**src/rtl/pool_requant_if.sv**
```systemverilog
// Stream bundle between the ReLU output, the pooling/requant block and the
// output feature-map writer.
interface pool_requant_if #(
  parameter int unsigned DATA_W  = 25,
  parameter int unsigned OUT_W   = 8,
  parameter int unsigned SHIFT_W = 5
);
  logic               frame_start;
  logic               in_valid;
  logic [DATA_W-1:0]  in_data;
  logic [SHIFT_W-1:0] shift;
  logic               out_valid;
  logic [OUT_W-1:0]   out_data;
  logic               out_row_end;

  // Producer side: drives pixels and configuration, observes pooled output.
  modport master (
    output frame_start, in_valid, in_data, shift,
    input  out_valid, out_data, out_row_end
  );

  // Pooling block side.
  modport slave (
    input  frame_start, in_valid, in_data, shift,
    output out_valid, out_data, out_row_end
  );
endinterface

```
**src/rtl/pool_requant.sv**
```systemverilog
// pool_requant: 2x2 stride-2 max pooling over a raster pixel stream with a
// half-row line buffer, followed by right-shift requantization with
// saturation to OUT_W unsigned bits.
// Optional feature macro: POOL_ROUND_EN (round-half-up before saturation).
module pool_requant #(
  parameter int unsigned DATA_W  = 25,
  parameter int unsigned OUT_W   = 8,
  parameter int unsigned ROW_LEN = 62,
  parameter int unsigned SHIFT_W = 5
) (
  input  logic              clk,
  input  logic              rst_n,
  pool_requant_if.slave     bus
);

  localparam int unsigned COL_W    = $clog2(ROW_LEN);
  localparam int unsigned LB_DEPTH = ROW_LEN / 2;
  localparam int unsigned LB_AW    = (LB_DEPTH > 1) ? $clog2(LB_DEPTH) : 1;
  localparam int unsigned EXT_W    = DATA_W + 1;
  localparam logic [COL_W-1:0] LAST_COL = COL_W'(ROW_LEN - 1);
  localparam logic [EXT_W-1:0] SAT_MAX  = {{(EXT_W-OUT_W){1'b0}}, {OUT_W{1'b1}}};

  // Position and pooling state
  logic [COL_W-1:0]  col_q, col_d;
  logic              row_odd_q, row_odd_d;
  logic [DATA_W-1:0] hold_q, hold_d;
  logic [DATA_W-1:0] vmax_q, vmax_d;
  logic              s1_valid_q, s1_valid_d;
  logic              s1_end_q, s1_end_d;
  // Shifted value, saturated on the way into the output register
  logic [EXT_W-1:0]  s2_q, s2_d;
  logic              s2_valid_q, s2_valid_d;
  logic              s2_end_q, s2_end_d;
  logic [OUT_W-1:0]  out_data_q, out_data_d;
  logic              out_valid_q, out_valid_d;
  logic              out_row_end_q, out_row_end_d;

  logic [DATA_W-1:0] lb_q [LB_DEPTH];

  logic [COL_W-1:0]  col_base_c;
  logic              row_base_c;
  logic [DATA_W-1:0] hold_base_c;
  logic [DATA_W-1:0] pix_c;
  logic [LB_AW-1:0]  lb_idx_c;
  logic [DATA_W-1:0] lb_rd_c;
  logic [DATA_W-1:0] hmax_c;
  logic [DATA_W-1:0] vmax_c;
  logic              lb_we_c;
  logic [EXT_W-1:0]  rnd_c;
  logic [EXT_W-1:0]  shifted_c;
  logic [OUT_W-1:0]  sat_c;

  // Effective position for this cycle: frame_start restarts at col 0, row 0
  always_comb begin
    col_base_c  = bus.frame_start ? '0   : col_q;
    row_base_c  = bus.frame_start ? 1'b0 : row_odd_q;
    hold_base_c = bus.frame_start ? '0   : hold_q;
    pix_c       = bus.in_data[DATA_W-1] ? '0 : bus.in_data;
    lb_idx_c    = LB_AW'(col_base_c >> 1);
    lb_rd_c     = lb_q[lb_idx_c];
    hmax_c      = (pix_c > hold_base_c) ? pix_c : hold_base_c;
    vmax_c      = (lb_rd_c > hmax_c) ? lb_rd_c : hmax_c;
  end

  // Horizontal/vertical max, counters and stage-1 capture
  always_comb begin
    col_d      = col_q;
    row_odd_d  = row_odd_q;
    hold_d     = hold_q;
    vmax_d     = vmax_q;
    s1_valid_d = 1'b0;
    s1_end_d   = 1'b0;
    lb_we_c    = 1'b0;
    if (bus.frame_start) begin
      col_d     = '0;
      row_odd_d = 1'b0;
      hold_d    = '0;
    end
    if (bus.in_valid) begin
      if (!col_base_c[0]) begin
        hold_d = pix_c;
      end else if (!row_base_c) begin
        lb_we_c = 1'b1;
      end else begin
        vmax_d     = vmax_c;
        s1_valid_d = 1'b1;
        s1_end_d   = (col_base_c == LAST_COL);
      end
      if (col_base_c == LAST_COL) begin
        col_d     = '0;
        row_odd_d = ~row_base_c;
      end else begin
        col_d = col_base_c + COL_W'(1);
      end
    end
  end

  // Requantizing shift; shifts of DATA_W or more flush to zero
  always_comb begin
    rnd_c = '0;
`ifdef POOL_ROUND_EN
    if (bus.shift != '0) begin
      rnd_c = EXT_W'(1) << (bus.shift - SHIFT_W'(1));
    end
`endif
    if (32'(bus.shift) >= DATA_W) begin
      shifted_c = '0;
    end else begin
      shifted_c = ({1'b0, vmax_q} + rnd_c) >> bus.shift;
    end
    sat_c = (s2_q > SAT_MAX) ? OUT_W'(SAT_MAX) : OUT_W'(s2_q);
  end

  // Stage-2 and output register next values
  always_comb begin
    s2_valid_d    = s1_valid_q;
    s2_end_d      = s1_end_q;
    s2_d          = s1_valid_q ? shifted_c : s2_q;
    out_valid_d   = s2_valid_q;
    out_row_end_d = s2_valid_q & s2_end_q;
    out_data_d    = s2_valid_q ? sat_c : out_data_q;
  end

  // State registers
  always_ff @(posedge clk or negedge rst_n) begin
    if (!rst_n) begin
      col_q         <= '0;
      row_odd_q     <= 1'b0;
      hold_q        <= '0;
      vmax_q        <= '0;
      s1_valid_q    <= 1'b0;
      s1_end_q      <= 1'b0;
      s2_q          <= '0;
      s2_valid_q    <= 1'b0;
      s2_end_q      <= 1'b0;
      out_data_q    <= '0;
      out_valid_q   <= 1'b0;
      out_row_end_q <= 1'b0;
    end else begin
      col_q         <= col_d;
      row_odd_q     <= row_odd_d;
      hold_q        <= hold_d;
      vmax_q        <= vmax_d;
      s1_valid_q    <= s1_valid_d;
      s1_end_q      <= s1_end_d;
      s2_q          <= s2_d;
      s2_valid_q    <= s2_valid_d;
      s2_end_q      <= s2_end_d;
      out_data_q    <= out_data_d;
      out_valid_q   <= out_valid_d;
      out_row_end_q <= out_row_end_d;
    end
  end

  // Even-row horizontal maxima; contents are don't-care until written
  always_ff @(posedge clk) begin
    if (lb_we_c) begin
      lb_q[lb_idx_c] <= hmax_c;
    end
  end

  assign bus.out_valid   = out_valid_q;
  assign bus.out_data    = out_data_q;
  assign bus.out_row_end = out_row_end_q;

endmodule

```
**src/flat_wrapper.sv**
```systemverilog
// flat-port wrapper written by rule: the top's interface ports become plain ports
module pool_requant_flat 
#(
  parameter int unsigned DATA_W  = 25,
  parameter int unsigned OUT_W   = 8,
  parameter int unsigned ROW_LEN = 62,
  parameter int unsigned SHIFT_W = 5
)
  (clk, rst_n, bus_frame_start, bus_in_valid, bus_in_data, bus_shift, bus_out_valid, bus_out_data, bus_out_row_end);
  pool_requant_if #(.DATA_W(DATA_W), .OUT_W(OUT_W), .SHIFT_W(SHIFT_W)) bus_i ();
  input  logic clk;
  input  logic rst_n;
  input wire logic [$bits(bus_i.frame_start)-1:0] bus_frame_start;
  input wire logic [$bits(bus_i.in_valid)-1:0] bus_in_valid;
  input wire logic [$bits(bus_i.in_data)-1:0] bus_in_data;
  input wire logic [$bits(bus_i.shift)-1:0] bus_shift;
  output wire logic [$bits(bus_i.out_valid)-1:0] bus_out_valid;
  output wire logic [$bits(bus_i.out_data)-1:0] bus_out_data;
  output wire logic [$bits(bus_i.out_row_end)-1:0] bus_out_row_end;
  assign bus_i.frame_start = bus_frame_start;
  assign bus_i.in_valid = bus_in_valid;
  assign bus_i.in_data = bus_in_data;
  assign bus_i.shift = bus_shift;
  assign bus_out_valid = bus_i.out_valid;
  assign bus_out_data = bus_i.out_data;
  assign bus_out_row_end = bus_i.out_row_end;
  pool_requant #(.DATA_W(DATA_W), .OUT_W(OUT_W), .ROW_LEN(ROW_LEN), .SHIFT_W(SHIFT_W)) u_core (.clk(clk), .rst_n(rst_n), .bus(bus_i));
endmodule
```
**config.mk**
```make
export PLATFORM = asap7
export DESIGN_NAME = pool_requant_flat
export DESIGN_NICKNAME = d
export VERILOG_FILES = /design/src/rtl/pool_requant_if.sv /design/src/rtl/pool_requant.sv /design/src/flat_wrapper.sv
export SDC_FILE = /design/constraint.sdc
export NUM_CORES = 1
export LEC_CHECK = 0
export BUFFER_PORTS_ARGS = -buffer_cell BUFx2_ASAP7_75t_R
export CAP_MARGIN = 10
export CORE_AREA = 2 2 39.2 32
export CORNER = WC
export CTS_BUF_LIST = BUFx8_ASAP7_75t_R BUFx16f_ASAP7_75t_R
export DETAILED_ROUTE_END_ITERATION = 16
export DIE_AREA = 0 0 41.2 34
export PLACE_DENSITY = 0.78
export REMOVE_ABC_BUFFERS = 1
export SYNTH_ARGS = -nofsm -noshare
export SYNTH_HDL_FRONTEND = slang
export SYNTH_SLANG_ARGS = --single-unit
```
**constraint.sdc**
```tcl
# times in ps, capacitances in fF
create_clock -name clk -period 2530 [get_ports clk]
set_input_delay 126.5 -clock clk [delete_from_list [all_inputs] [get_ports clk]]
set_output_delay 126.5 -clock clk [all_outputs]
set_load 0.5 [all_outputs]
```
; ---- After elaboration in Yosys (flattened, before gate mapping)
; Memories as Yosys holds them, arrays and structs flattened.
; Cells that the tools add are included.
[word_totals]
reg_bits = 97
mem_bits_rw = 775
inputBits = 34
out_inout_bits = 10
word_cells = 48
memories = 1
[op_classes]
add_sub_neg = 1
order_cmp = 4
n_eq_ne = 1
shifts = 1
mux = 25
n_bitwise = 2
n_reduce_logical = 1
[mem_list]
columns = memory, words, word_bits, rd, rd_ports_with_merged_regs, wr, line
row1 = u_core.lb_q, 31, 25, 1, 0, 1, pool_requant.sv:38  ; logic [DATA_W-1:0] lb_q [LB_DEPTH];
[op_table]
columns = op, count
row1 = 25-bit 2-to-1 mux, 5
row2 = 25-bit greater-than comparator, 2
row3 = 26-bit by 8-bit greater-than comparator with 1-bit output (second input constant), 1
row4 = 26-bit 2-to-1 mux, 1
row5 = 25-bit by 5-bit right shift with 26-bit output, 1
row6 = 24-bit 2-to-1 mux, 1
row7 = 6-bit 2-to-1 mux, 3
row8 = 1-bit 2-to-1 mux, 14
row9 = 8-bit 2-to-1 mux, 1
row10 = 6-bit by 1-bit adder with 6-bit output (second input constant), 1
row11 = 6-bit equality test (second input constant), 1
row12 = 5-bit greater-or-equal comparator (second input constant), 1
row13 = 3-bit AND reduction, 1
row14 = 1-bit AND, 1
row15 = 1-bit NOT, 1

; ---- Longest topological paths before layout
; Gate-level depths: netlist (run 1).
[logic_depth]
word_depth = 6
mapped_depth = 22

; ---- Least setup slack after synthesis (run 1)
; No wires, ideal clock.
[synth_timing]
path_type = in2reg
start = input port bus_frame_start
end = register u_core.vmax_q[23]
setup_ps = 10.9
t_arrival_ps = 1001.4
required_ps = 2519.1
path_slack_ps = 1517.7
cell_stages = 20
path_buffers = 6
path_cell_list = BUFx6f > BUFx12f > AO21x1 > OA21x2 > OR3x1 > AO222x2 > AND5x1 > BUFx2 > AO211x2 > BUFx3 > NAND2x1 > AO21x1 > XNOR2x2 > AND5x1 > OA211x2 > OR3x1 > BUFx6f > OR3x1 > OA211x2 > BUFx3
[synth_via]
elab_chain_len = 5
[synth_rtl]
columns = item, line
row1 = "start, declared", flat_wrapper.sv:13  ; input wire logic [$bits(bus_i.frame_start)-1:0] bus_frame_start;
row2 = 25-bit 2-to-1 mux, pool_requant.sv:57  ; hold_base_c = bus.frame_start ? '0 : hold_q;
row3 = 25-bit greater-than comparator, pool_requant.sv:61  ; hmax_c = (pix_c > hold_base_c) ? pix_c : hold_base_c;
row4 = 25-bit 2-to-1 mux, pool_requant.sv:61
row5 = 25-bit greater-than comparator, pool_requant.sv:62  ; vmax_c = (lb_rd_c > hmax_c) ? lb_rd_c : hmax_c;
row6 = 25-bit 2-to-1 mux, pool_requant.sv:62
row7 = "end signal, assigned", pool_requant.sv:143  ; vmax_q <= vmax_d;
row8 = "end, declared", pool_requant.sv:27  ; logic [DATA_W-1:0] vmax_q, vmax_d;
; Parallel ways exist; a longest one is shown, timed or not.
; A chain may end at the register's enable or synchronous reset.

; ---- Worst setup path in the final report (run 1)
[layout_timing]
start = input port bus_frame_start
end = register u_core.vmax_q[19]
; Same word-level chain as after synthesis.

==> results of run 1 <==
==> power breakdown <==
group | total [mW] | internal, mW | switching, mW
Clock | 0.218 | 0.107 | 0.110
Sequential | 0.338 | 0.327 | 0.00811
Combinational | 0.118 | 0.0534 | 0.0585
==> through the flow <==
step / util, % / worst slack (ps) / total power, mW
5_1_grt: 60.4 / 1003 / 0.687
4_1_cts: 60.4 / 1077 / 0.671
3_3_place_gp: 58.7 / 939 / 0.463
6_report: 60.4 / 1021 / 0.673
3_5_place_dp: 58.7 / 925 / 0.464
2_1_floorplan: - / -647 / 0.444
==> layout make-up <==
| cell class | instances | area (sq um) |
|---|---|---|
| Clock buffer | 56 | 15.9 |
| Inverter | 271 | 12.0 |
| Tie cell | 96 | 4.20 |
| Multi-Input combinational cell | 3450 | 348 |
| Tap cell | 276 | 8.05 |
| Fill cell | 5622 | 436 |
| Timing Repair Buffer | 151 | 12.7 |
| Clock inverter | 25 | 2.45 |
| Sequential cell | 871 | 262 |
==> routing by layer <==
metal  up-vias  part of all wire [%]  wire [um]  track usage, %
M4         219                    16       2480            2.94
M7           -                     0          0               0
M3        3769                    45       7010            24.1
M5           2                   1.4        220            1.22
M6           0                0.0065          1               0
M1       17000                     -          -               -
M2       25900                    37       5780            33.7
==> sequential cells by signal (all words and copies together) (netlist names) <==
name,cells
u_core.lb_q,775
u_core.hold_q,25
u_core.s2_q,25
u_core.vmax_q,25
u_core.bus.out_data,8
u_core.col_q,6
u_core.bus.out_row_end,1
u_core.bus.out_valid,1
u_core.out_valid_d,1
u_core.row_odd_q,1
u_core.s1_end_q,1
u_core.s1_valid_q,1
u_core.s2_end_q,1
==> cells by family (layout without fill, tap and decap cells) <==
kind of cell | count (synthesis) | count (layout) | synth area share, %
adders and majority gates | 4 | 4 | 0.0796
xor gates and xnor gates | 17 | 17 | 0.413
DFF | 871 | 871 | 39.8
other | 1 | 96 | 0.00663
and+or+nand+nor | 1476 | 1476 | 19.8
buffers and inverters | 780 | 503 | 7.54
AOI/OAI and AO/OA | 1953 | 1953 | 32.4
==> Yosys cell counts (22+ instances only) <==
library cell	instances	area, sq um
OA21x2	930	94.9
AO221x1	65	9.48
AOI21x1	48	5.60
AND3x1	129	11.3
DFFASRHQNx1	96	36.4
OAI21x1	76	8.86
AND2x2	140	12.2
OA211x2	233	27.2
AO22x1	27	3.54
DFFHQNx1	775	226
NOR2x1	68	5.95
OAI22x1	25	3.65
OA31x2	22	4.81
OR2x2	70	6.12
AOI211x1	33	5.77
INVx1	269	11.8
AO21x1	395	34.6
OR3x1	148	12.9
NAND2x1	877	76.7
AO32x1	33	3.85
BUFx2	492	35.9
==> path summary, 6_finish.rpt <==
path	slack [ps]	end	start
max	1021	u_core.vmax_q[19]$_DFFE_PN0P_	bus_frame_start
max in group asynchronous	2300	u_core.vmax_q[11]$_DFFE_PN0P_	rst_n
min	21	u_core.col_q[0]$_DFF_PN0_	bus_in_valid
min reg2reg	70	u_core.s2_end_q$_DFF_PN0_	u_core.s1_end_q$_DFF_PN0_
max reg2reg	1073	u_core.vmax_q[7]$_DFFE_PN0P_	u_core.col_q[1]$_DFF_PN0_
min in group asynchronous	24	u_core.s2_q[16]$_DFFE_PN0P_	rst_n
==> worst min-delay path, delay by kind of cell <==
family,cells,cell delay (ps)
buffers and inverters,1,27
and+or+nand+nor,2,38
==> results.py, run 1 <==
metrics = {
    "placed_design": {
        "dp_cells": 5115,
        "detailed_place.area_sq_um": 647,
        "port-buffer-count": 43,
        "hpwl_um": 9540,
        "gp_congestion": 0.592,
    },
    "clocking": {
        "holdBufCountCts": 0,
        "clockRootBuffer": "BUFx8",
        "insertion_delay_ps": 150,
        "cts_max_level": 2,
        "cts_buffer_depth": 3,
        "tritoncts_num_sinks": 871,
        "clkSlewWorstSetupHoldPaths_ps": 27,
        "cts_tree": "built",
        "cts_resized": 0,
        "cts_buffers": 46,
        "cts_setup_buffers": 0,
    },
    "setup_path": {
        "crit_buf_inv": 6,
        "critPathKind": "input port to flop",
        "cp-start-kind": "input port",
        "crit_cells": 17,
        "worst_path_max_delay_cell": "AO211x2",
        "max_stage_delay_ps": 162,
        "cp_max_fo": 50,
        "critPathMostFrequentCell": "BUFx2",
        "worstPathArrival_ps": 1616,
        "endpoint_kind": "flop",
        "r2r_cells": 19,
        "crit_chain": "BUFx5 -> INVx3 -> BUFx2 -> AO21x1 -> OR5x1 -> NOR3x2 -> AO211x2 -> NAND2x1 -> OAI21x1 -> BUFx2 -> XNOR2x2 -> AND5x1 -> AND3x1 -> BUFx2 -> INVx1 -> AND3x1 -> OA31x2",
        "cpLargestDelayFamily": "buffers and inverters",
        "required_ps": 2636,
    },
    "run_status": {
        "status": "complete, no violations",
    },
    "min_path": {
        "hold_depth": 3,
        "hold_path_class": "input port to flop",
    },
    "timing": {
        "period_needed_ps": 1509,
        "finalHoldViolCount": 0,
        "setup_viol": 0,
        "relSlewSlack_pct": 6.66,
        "holdWs_ps": 20.8,
        "skew_ps": 17.9,
        "rsz0062_at_grt": "no",
        "worstMarginPinSlew_ps": 299,
        "fmax_ghz": 0.663,
        "tns_ps": 0,
        "period_share_pct": 59.7,
        "final_max_slew_viol_count": 0,
    },
    "layout": {
        "drive_gt1_share_pct": 34.4,
        "syn2layout_area_growth_pct": 0.851,
        "stdcell_count": 5196,
        "layout_common_cells": "930 x OA21x2, 877 x NAND2x1, 775 x DFFHQNx1",
        "fin_nets": 4921,
        "layout_commonest_cell": "OA21x2",
        "stdcell_area_sq_um": 665,
        "num_antenna_cells": 0,
    },
    "die": {
        "initial_core_util_pct": 59.9,
        "io_pins": 44,
        "fp.dieW_um": 41.2,
        "fp.dieH_um": 34,
        "fp.coreArea_sq_mm": 0.00110,
        "dieArea_sq_mm": 0.00140,
        "core.rowCount": 110,
    },
    "detailed_routing": {
        "via_per_inst": 9.03,
        "finalWirelength_um": 15500,
        "drc": 0,
        "antenna_left": 0,
        "vias": 46900,
        "drt_iter0_drc": 1263,
        "first_pass_iters": 4,
        "routedWlPerCell_um": 2.98,
    },
    "logic_synthesis": {
        "ys_warn_count": 1,
        "syn_inst": 5102,
        "ys_types": 48,
        "synthesis.area_sq_um": 660,
        "seq_area_frac_synth_pct": 39.8,
        "synth_flop_cell": "DFFHQNx1",
        "synthArstFlopShare_pct": 11.0,
        "syn_area_per_cell_sq_um": 0.129,
        "ys_seq_elements": 871,
    },
    "global_routing": {
        "grt_overflow": 0,
        "grtUsageTotal_pct": 12.7,
        "grt_max_degree": 80,
        "grt_pass1_vias": 39400,
        "grt_pass1_wl_um": 22900,
    },
    "power": {
        "p_per_area_mw_per_mm2": 1010,
        "irDropWorstVdd_uv": 733,
        "p_leak_nw": 8970,
    },
    "flow_run": {
        "drv_cap": 0,
    },
}
Note: power is estimated with default switching activity, not from simulation.
==> inputs of run 2 (changes only) <==
==> constraint.sdc (replaced) <==
# times in ps, capacitances in fF
create_clock -name clk -period 1455 [get_ports clk]
set_input_delay 72.75 -clock clk [delete_from_list [all_inputs] [get_ports clk]]
set_output_delay 72.75 -clock clk [all_outputs]
set_load 0.5 [all_outputs]
==> run 2 against run 1 <==
Compared with the run above:
- sequential share of layout area fell by 0.18 points
- critical path type is now flop to flop
- register-to-register slack got worse by 890 ps
- critical path depth fell by 1
- cell count rose by 0.87%
- highest routed layer is now M7
- combinational power rose by 72%
- flip-flop and latch count did not move
- largest power group unchanged
- non-clock buffer count rose by 45
==> results.py, run 2 (synthesized netlist as in run 1, its figures left out) <==
metrics = {
    "clocking": {
        "tritoncts_num_sinks": 871,
        "cts_max_level": 2,
        "insertion_delay_ps": 151,
        "clkSlewWorstSetupHoldPaths_ps": 29,
        "clockRootBuffer": "BUFx8",
        "cts_buffer_depth": 3,
        "cts_buffers": 45,
        "cts_tree": "built",
    },
    "die": {
        "dieArea_sq_mm": 0.00140,
        "fp.dieW_um": 41.2,
        "fp.dieH_um": 34,
        "initial_core_util_pct": 59.9,
        "io_pins": 44,
        "core.rowCount": 110,
        "fp.coreArea_sq_mm": 0.00110,
    },
    "timing": {
        "fmax_ghz": 0.788,
        "final_max_slew_viol_count": 0,
        "finalHoldViolCount": 0,
        "relSlewSlack_pct": 6.28,
        "setup_viol": 0,
        "setup_slack_ps": 187,
        "holdWs_ps": 7.96,
        "rsz0062_at_grt": "no",
        "worstMarginPinSlew_ps": 300,
        "period_share_pct": 87.2,
        "period_needed_ps": 1268,
        "tns_ps": 0,
        "skew_ps": 18.1,
    },
    "layout": {
        "drive_gt1_share_pct": 35.2,
        "layout_commonest_cell": "OA21x2",
        "layout_common_cells": "930 x OA21x2, 877 x NAND2x1, 775 x DFFHQNx1",
        "stdcell_count": 5241,
        "stdcell_area_sq_um": 668,
        "fin_nets": 4965,
        "num_antenna_cells": 0,
        "largest_reg_flops": 775,
        "top_register": "u_core.lb_q",
        "syn2layout_area_growth_pct": 1.32,
        "final_util_pct": 60.7,
    },
    "setup_path": {
        "max_stage_delay_ps": 145,
        "crit_chain": "BUFx3 -> BUFx3 -> AND2x2 -> AO21x1 -> NAND2x1 -> OA211x2 -> AO21x1 -> AO221x1 -> AND2x2 -> XOR2x2 -> AO22x1 -> OA211x2 -> OA211x2 -> NOR3x1 -> OR3x1 -> OA211x2",
        "cp_max_fo": 54,
        "cp-start-kind": "flop",
        "critPathMostFrequentCell": "OA211x2",
        "worst_path_max_delay_cell": "DFFASRHQNx1",
        "required_ps": 1570,
        "critPathLaunch": "u_core.col_q[1]$_DFF_PN0_",
        "rr_startpoint": "u_core.col_q[1]$_DFF_PN0_",
        "critPathKind": "flop to flop",
        "worstPathArrival_ps": 1383,
        "endpoint_kind": "flop",
    },
    "power": {
        "switching_share_pct": 26.5,
        "power_frac_seq_pct": 50.2,
        "p_leak_nw": 9040,
        "clockPowerShare_pct": 32.4,
        "total_power_mw": 1.17,
        "switchingPower_mw": 0.309,
        "p_comb_share_pct": 17.4,
        "p_int_mw": 0.848,
        "irDropWorstVdd_uv": 1300,
        "p_per_area_mw_per_mm2": 1740,
    },
    "placed_design": {
        "gp_congestion": 0.595,
        "hpwl_um": 9580,
        "dp_cells": 5125,
        "detailed_place.area_sq_um": 648,
        "pre_cts_ws_ps": 195,
        "port-buffer-count": 43,
    },
    "detailed_routing": {
        "vias": 47200,
        "drt_iter0_drc": 1206,
        "antenna_left": 0,
        "first_pass_iters": 6,
        "routedWlPerCell_um": 2.95,
        "drc": 0,
        "finalWirelength_um": 15500,
        "via_per_inst": 9.00,
    },
    "flow_run": {
        "drv_cap": 0,
    },
    "global_routing": {
        "grt_pass1_wl_um": 23000,
        "grtUsageTotal_pct": 12.7,
        "grt_max_degree": 93,
        "grt_overflow": 0,
        "grt_pass1_vias": 39500,
    },
    "min_path": {
        "min_from": "bus_in_data[12]",
        "hold_path_class": "input port to flop",
    },
    "run_status": {
        "status": "complete, no violations",
    },
}
## run 2: cell count changes in the layout (fill, tap and decap cells not counted), sizes merged
| cell | previous run | this run |
|---|---|---|
| INV | 292 | 294 |
| BUF | 207 | 253 |
| CKINVDC | 4 | 1 |
## run 2: what timing repair did
action | 4_1_cts | 5_1_grt
hold buffers | 34 | 1
endpoints found under the hold margin | 87 | 1
setup buffers | 0 | 0
## run 2: final timing paths
path / end / slack [ps] / cells after the start
max reg2reg: u_core.vmax_q[6]$_DFFE_PN0P_ / 187 / 16
max in group asynchronous: u_core.vmax_q[18]$_DFFE_PN0P_ / 1339 / 4
min in group asynchronous: u_core.bus.out_data[6]$_DFFE_PN0P_ / 19 / 4
max: u_core.vmax_q[6]$_DFFE_PN0P_ / 187 / 16
min: u_core.hold_q[12]$_DFF_PN0_ / 8 / 4
min reg2reg: u_core.s2_end_q$_DFF_PN0_ / 68 / 1
## run 2: area by class of cell
| type | count | area [sq um] |
|---|---|---|
| Clock buffer | 57 | 16.0 |
| Sequential cell | 871 | 262 |
| Inverter | 271 | 12.0 |
| Clock inverter | 24 | 1.87 |
| Tie cell | 96 | 4.20 |
| Tap cell | 276 | 8.05 |
| Multi-Input combinational cell | 3450 | 348 |
| Timing Repair Buffer | 196 | 16.3 |
| Fill cell | 5562 | 433 |
## run 2: per-layer routing
metal | global-route usage (%) | routed length [um] | part of all wire, % | up-vias
M7 | 0 | 3 | 0.019 | -
M6 | 0 | 17 | 0.11 | 2
M5 | 1.09 | 181 | 1.2 | 7
M4 | 2.94 | 2300 | 15 | 184
M3 | 24.3 | 7080 | 46 | 3693
M2 | 33.4 | 5870 | 38 | 26200
M1 | - | - | - | 17100
## run 2: power groups by stage
stage	Clock, mW	Combinational, mW	Sequential, mW
CTS	0.377	0.200	0.586
global placement	0	0.197	0.603
floorplan	0	0.162	0.605
global route	0.393	0.210	0.586
detailed placement	0	0.198	0.603
finish	0.378	0.203	0.585
## run 2: worst max-delay path, delay by kind of cell, from the launching register on
family | cells | cell delay (ps)
xor gates and xnor gates | 1 | 46
DFF | 1 | 145
and+or+nand+nor | 5 | 330
AOI/OAI and AO/OA | 8 | 383
buffers and inverters | 2 | 268
==> inputs of run 3 (changes only) <==
==> constraint.sdc (replaced) <==
# times in ps, capacitances in fF
create_clock -name clk -period 1410 [get_ports clk]
set_input_delay 70.5 -clock clk [delete_from_list [all_inputs] [get_ports clk]]
set_output_delay 70.5 -clock clk [all_outputs]
set_load 0.5 [all_outputs]
==> run 3 against run 2 <==
Compared with the run above:
- design area rose by 0.30%
- largest power group unchanged
- non-clock buffer count is 5 higher
- sequential power is 3% higher
- clock skew grew 0.70 ps
- combinational power grew 3%
- largest cell class unchanged
- cell count up 0.13%
- fmax grew 7.6%
- global-route usage down 0.056 points
- critical path type unchanged
- clock power up 5.6%
- worst hold slack about the same
==> results.py, run 3 (synthesized netlist as in run 1, its figures left out) <==
metrics = {
    "detailed_routing": {
        "antenna_left": 0,
        "finalWirelength_um": 15400,
        "drc": 0,
        "first_pass_iters": 4,
        "wl_m3_um": 7050,
        "wl_m4_um": 2270,
        "routedWlPerCell_um": 2.93,
        "drt_iter0_drc": 1158,
        "wl_m2_um": 5820,
        "via_per_inst": 9.00,
        "vias": 47200,
    },
    "clocking": {
        "cts_buffer_depth": 3,
        "clkSlewWorstSetupHoldPaths_ps": 27,
        "cts_max_level": 2,
        "cts_tree": "built",
        "cts_buffers": 46,
        "tritoncts_num_sinks": 871,
        "insertion_delay_ps": 152,
        "clockRootBuffer": "BUFx8",
    },
    "layout": {
        "largest_reg_flops": 775,
        "top_register": "u_core.lb_q",
        "nFillCells": 5563,
        "layout_common_cells": "930 x OA21x2, 877 x NAND2x1, 775 x DFFHQNx1",
        "fin_nets": 4971,
        "layout_commonest_cell": "OA21x2",
        "syn2layout_area_growth_pct": 1.62,
        "drive_gt1_share_pct": 35.3,
        "final_util_pct": 60.8,
        "num_antenna_cells": 0,
    },
    "setup_path": {
        "rrSetupSlack_ps": 231,
        "r2r-end": "u_core.vmax_q[8]$_DFFE_PN0P_",
        "r2r_cells": 17,
        "worstPathArrival_ps": 1316,
        "rr_startpoint": "u_core.col_q[1]$_DFF_PN0_",
        "endpoint_kind": "flop",
        "cp-start-kind": "flop",
        "required_ps": 1547,
        "critPathKind": "flop to flop",
        "cp_max_fo": 75,
    },
    "placed_design": {
        "pre_cts_ws_ps": 171,
        "hpwl_um": 9650,
        "port-buffer-count": 43,
        "gp_congestion": 0.599,
    },
    "die": {
        "fp.coreArea_sq_mm": 0.00110,
        "io_pins": 44,
        "initial_core_util_pct": 59.9,
        "fp.dieH_um": 34,
        "core.rowCount": 110,
        "dieArea_sq_mm": 0.00140,
        "fp.dieW_um": 41.2,
    },
    "timing": {
        "relSlewSlack_pct": 14.7,
        "worstMarginPinSlew_ps": 273,
        "setup_slack_ps": 231,
        "finalHoldViolCount": 0,
        "holdWs_ps": 7.96,
        "period_share_pct": 83.6,
        "final_max_slew_viol_count": 0,
        "period_needed_ps": 1179,
        "fmax_ghz": 0.848,
        "skew_ps": 18.8,
        "rsz0062_at_grt": "no",
        "setup_viol": 0,
    },
    "global_routing": {
        "grtUsageTotal_pct": 12.6,
        "grt_pass1_vias": 39600,
        "grt_overflow": 0,
        "grt_pass1_wl_um": 22900,
        "grt_max_degree": 76,
    },
    "power": {
        "p_comb_share_pct": 17.3,
        "irDropWorstVdd_uv": 1280,
        "clockPowerShare_pct": 32.9,
        "switchingPower_mw": 0.322,
        "switching_share_pct": 26.5,
        "p_per_area_mw_per_mm2": 1810,
        "power_frac_seq_pct": 49.8,
        "p_int_mw": 0.882,
        "p_leak_nw": 9080,
    },
    "min_path": {
        "min_from": "bus_in_data[8]",
        "holdPathEnd": "u_core.hold_q[8]$_DFF_PN0_",
        "hold_path_class": "input port to flop",
        "hold_depth": 4,
    },
    "flow_run": {
        "drv_cap": 0,
    },
    "run_status": {
        "status": "complete, no violations",
    },
}
-- run 3: cell types whose count changed in the layout (fill, tap and decap cells not counted), sizes merged --
cell,delta
BUF,+6
CKINVDC,+3
INV,-2
-- run 3: final cells by class --
class	instances	area, sq um	share of cell area [%]
timing repair buffer	201	17.1	2.56
clock inverter	25	2.61	0.389
tap	276	8.05	1.20
multi-input combinational	3450	348	51.9
clock buffer	58	16.4	2.45
inverter	271	12.0	1.79
sequential	871	262	39.1
tie	96	4.20	0.626
-- run 3: worst max path at each step --
stage	startpoint	cells past startpoint	slack, ps	endpoint
2_1_floorplan	u_core.col_q[1]$_DFF_PN0_	14	-1767	u_core.vmax_q[18]$_DFFE_PN0P_
3_3_place_gp	bus_in_data[24]	17	186	u_core.vmax_q[20]$_DFFE_PN0P_
3_5_place_dp	bus_in_data[24]	17	171	u_core.vmax_q[20]$_DFFE_PN0P_
4_1_cts	u_core.col_q[1]$_DFF_PN0_	16	263	u_core.vmax_q[8]$_DFFE_PN0P_
5_1_grt	u_core.col_q[1]$_DFF_PN0_	16	215	u_core.vmax_q[6]$_DFFE_PN0P_
6_report	u_core.col_q[1]$_DFF_PN0_	17	231	u_core.vmax_q[8]$_DFFE_PN0P_
-- run 3: timing repair --
action,4_1_cts,5_1_grt
setup buffers,0,0
endpoints found under the setup margin,0,0
hold buffers,35,0
hold endpoints to repair,79,0
-- run 3: worst max-delay path, stage by stage, from the launching register on --
cell and delay, ps:
DFFASRHQNx1 130, BUFx5 85, NOR2x2 41, BUFx6f 65, NAND2x1 28, OA211x2 67
OR3x1 45, OA211x2 55, OR3x1 47, OA21x2 45, XOR2x2 61, AND5x1 58
AND4x1 51, AND3x1 79, BUFx2 91, AND3x1 55, AOI21x1 16, OA211x2 67
-- run 3: metal layers --
metal | share of wire (%) | vias to the layer above | GRT usage, %
M7 | 0 | - | 0
M6 | 0.046 | 0 | 0
M5 | 1.4 | 4 | 1.21
M4 | 15 | 228 | 3.14
M3 | 46 | 3654 | 24.3
M2 | 38 | 26300 | 32.7
M1 | - | 17100 | -
-- run 3: power by group through the flow --
stage | logic (mW) | registers [mW] | clock network (mW)
final | 0.210 | 0.604 | 0.399
after global routing | 0.218 | 0.605 | 0.415
after CTS | 0.207 | 0.604 | 0.399
after detailed placement | 0.205 | 0.622 | 0
after global placement | 0.204 | 0.622 | 0
after floorplan | 0.167 | 0.624 | 0
-- run 3: through the flow --
step / power, mW / instances / setup TNS [ps] / area [sq um]
final: 1.21 / 5248 / 0 / 670
after global routing: 1.24 / 5248 / 0 / 670
after CTS: 1.21 / 5248 / 0 / 670
after detailed placement: 0.828 / 5130 / 0 / 649
after global placement: 0.827 / 5130 / 0 / 649
after floorplan: 0.791 / 4688 / -660212 / 626
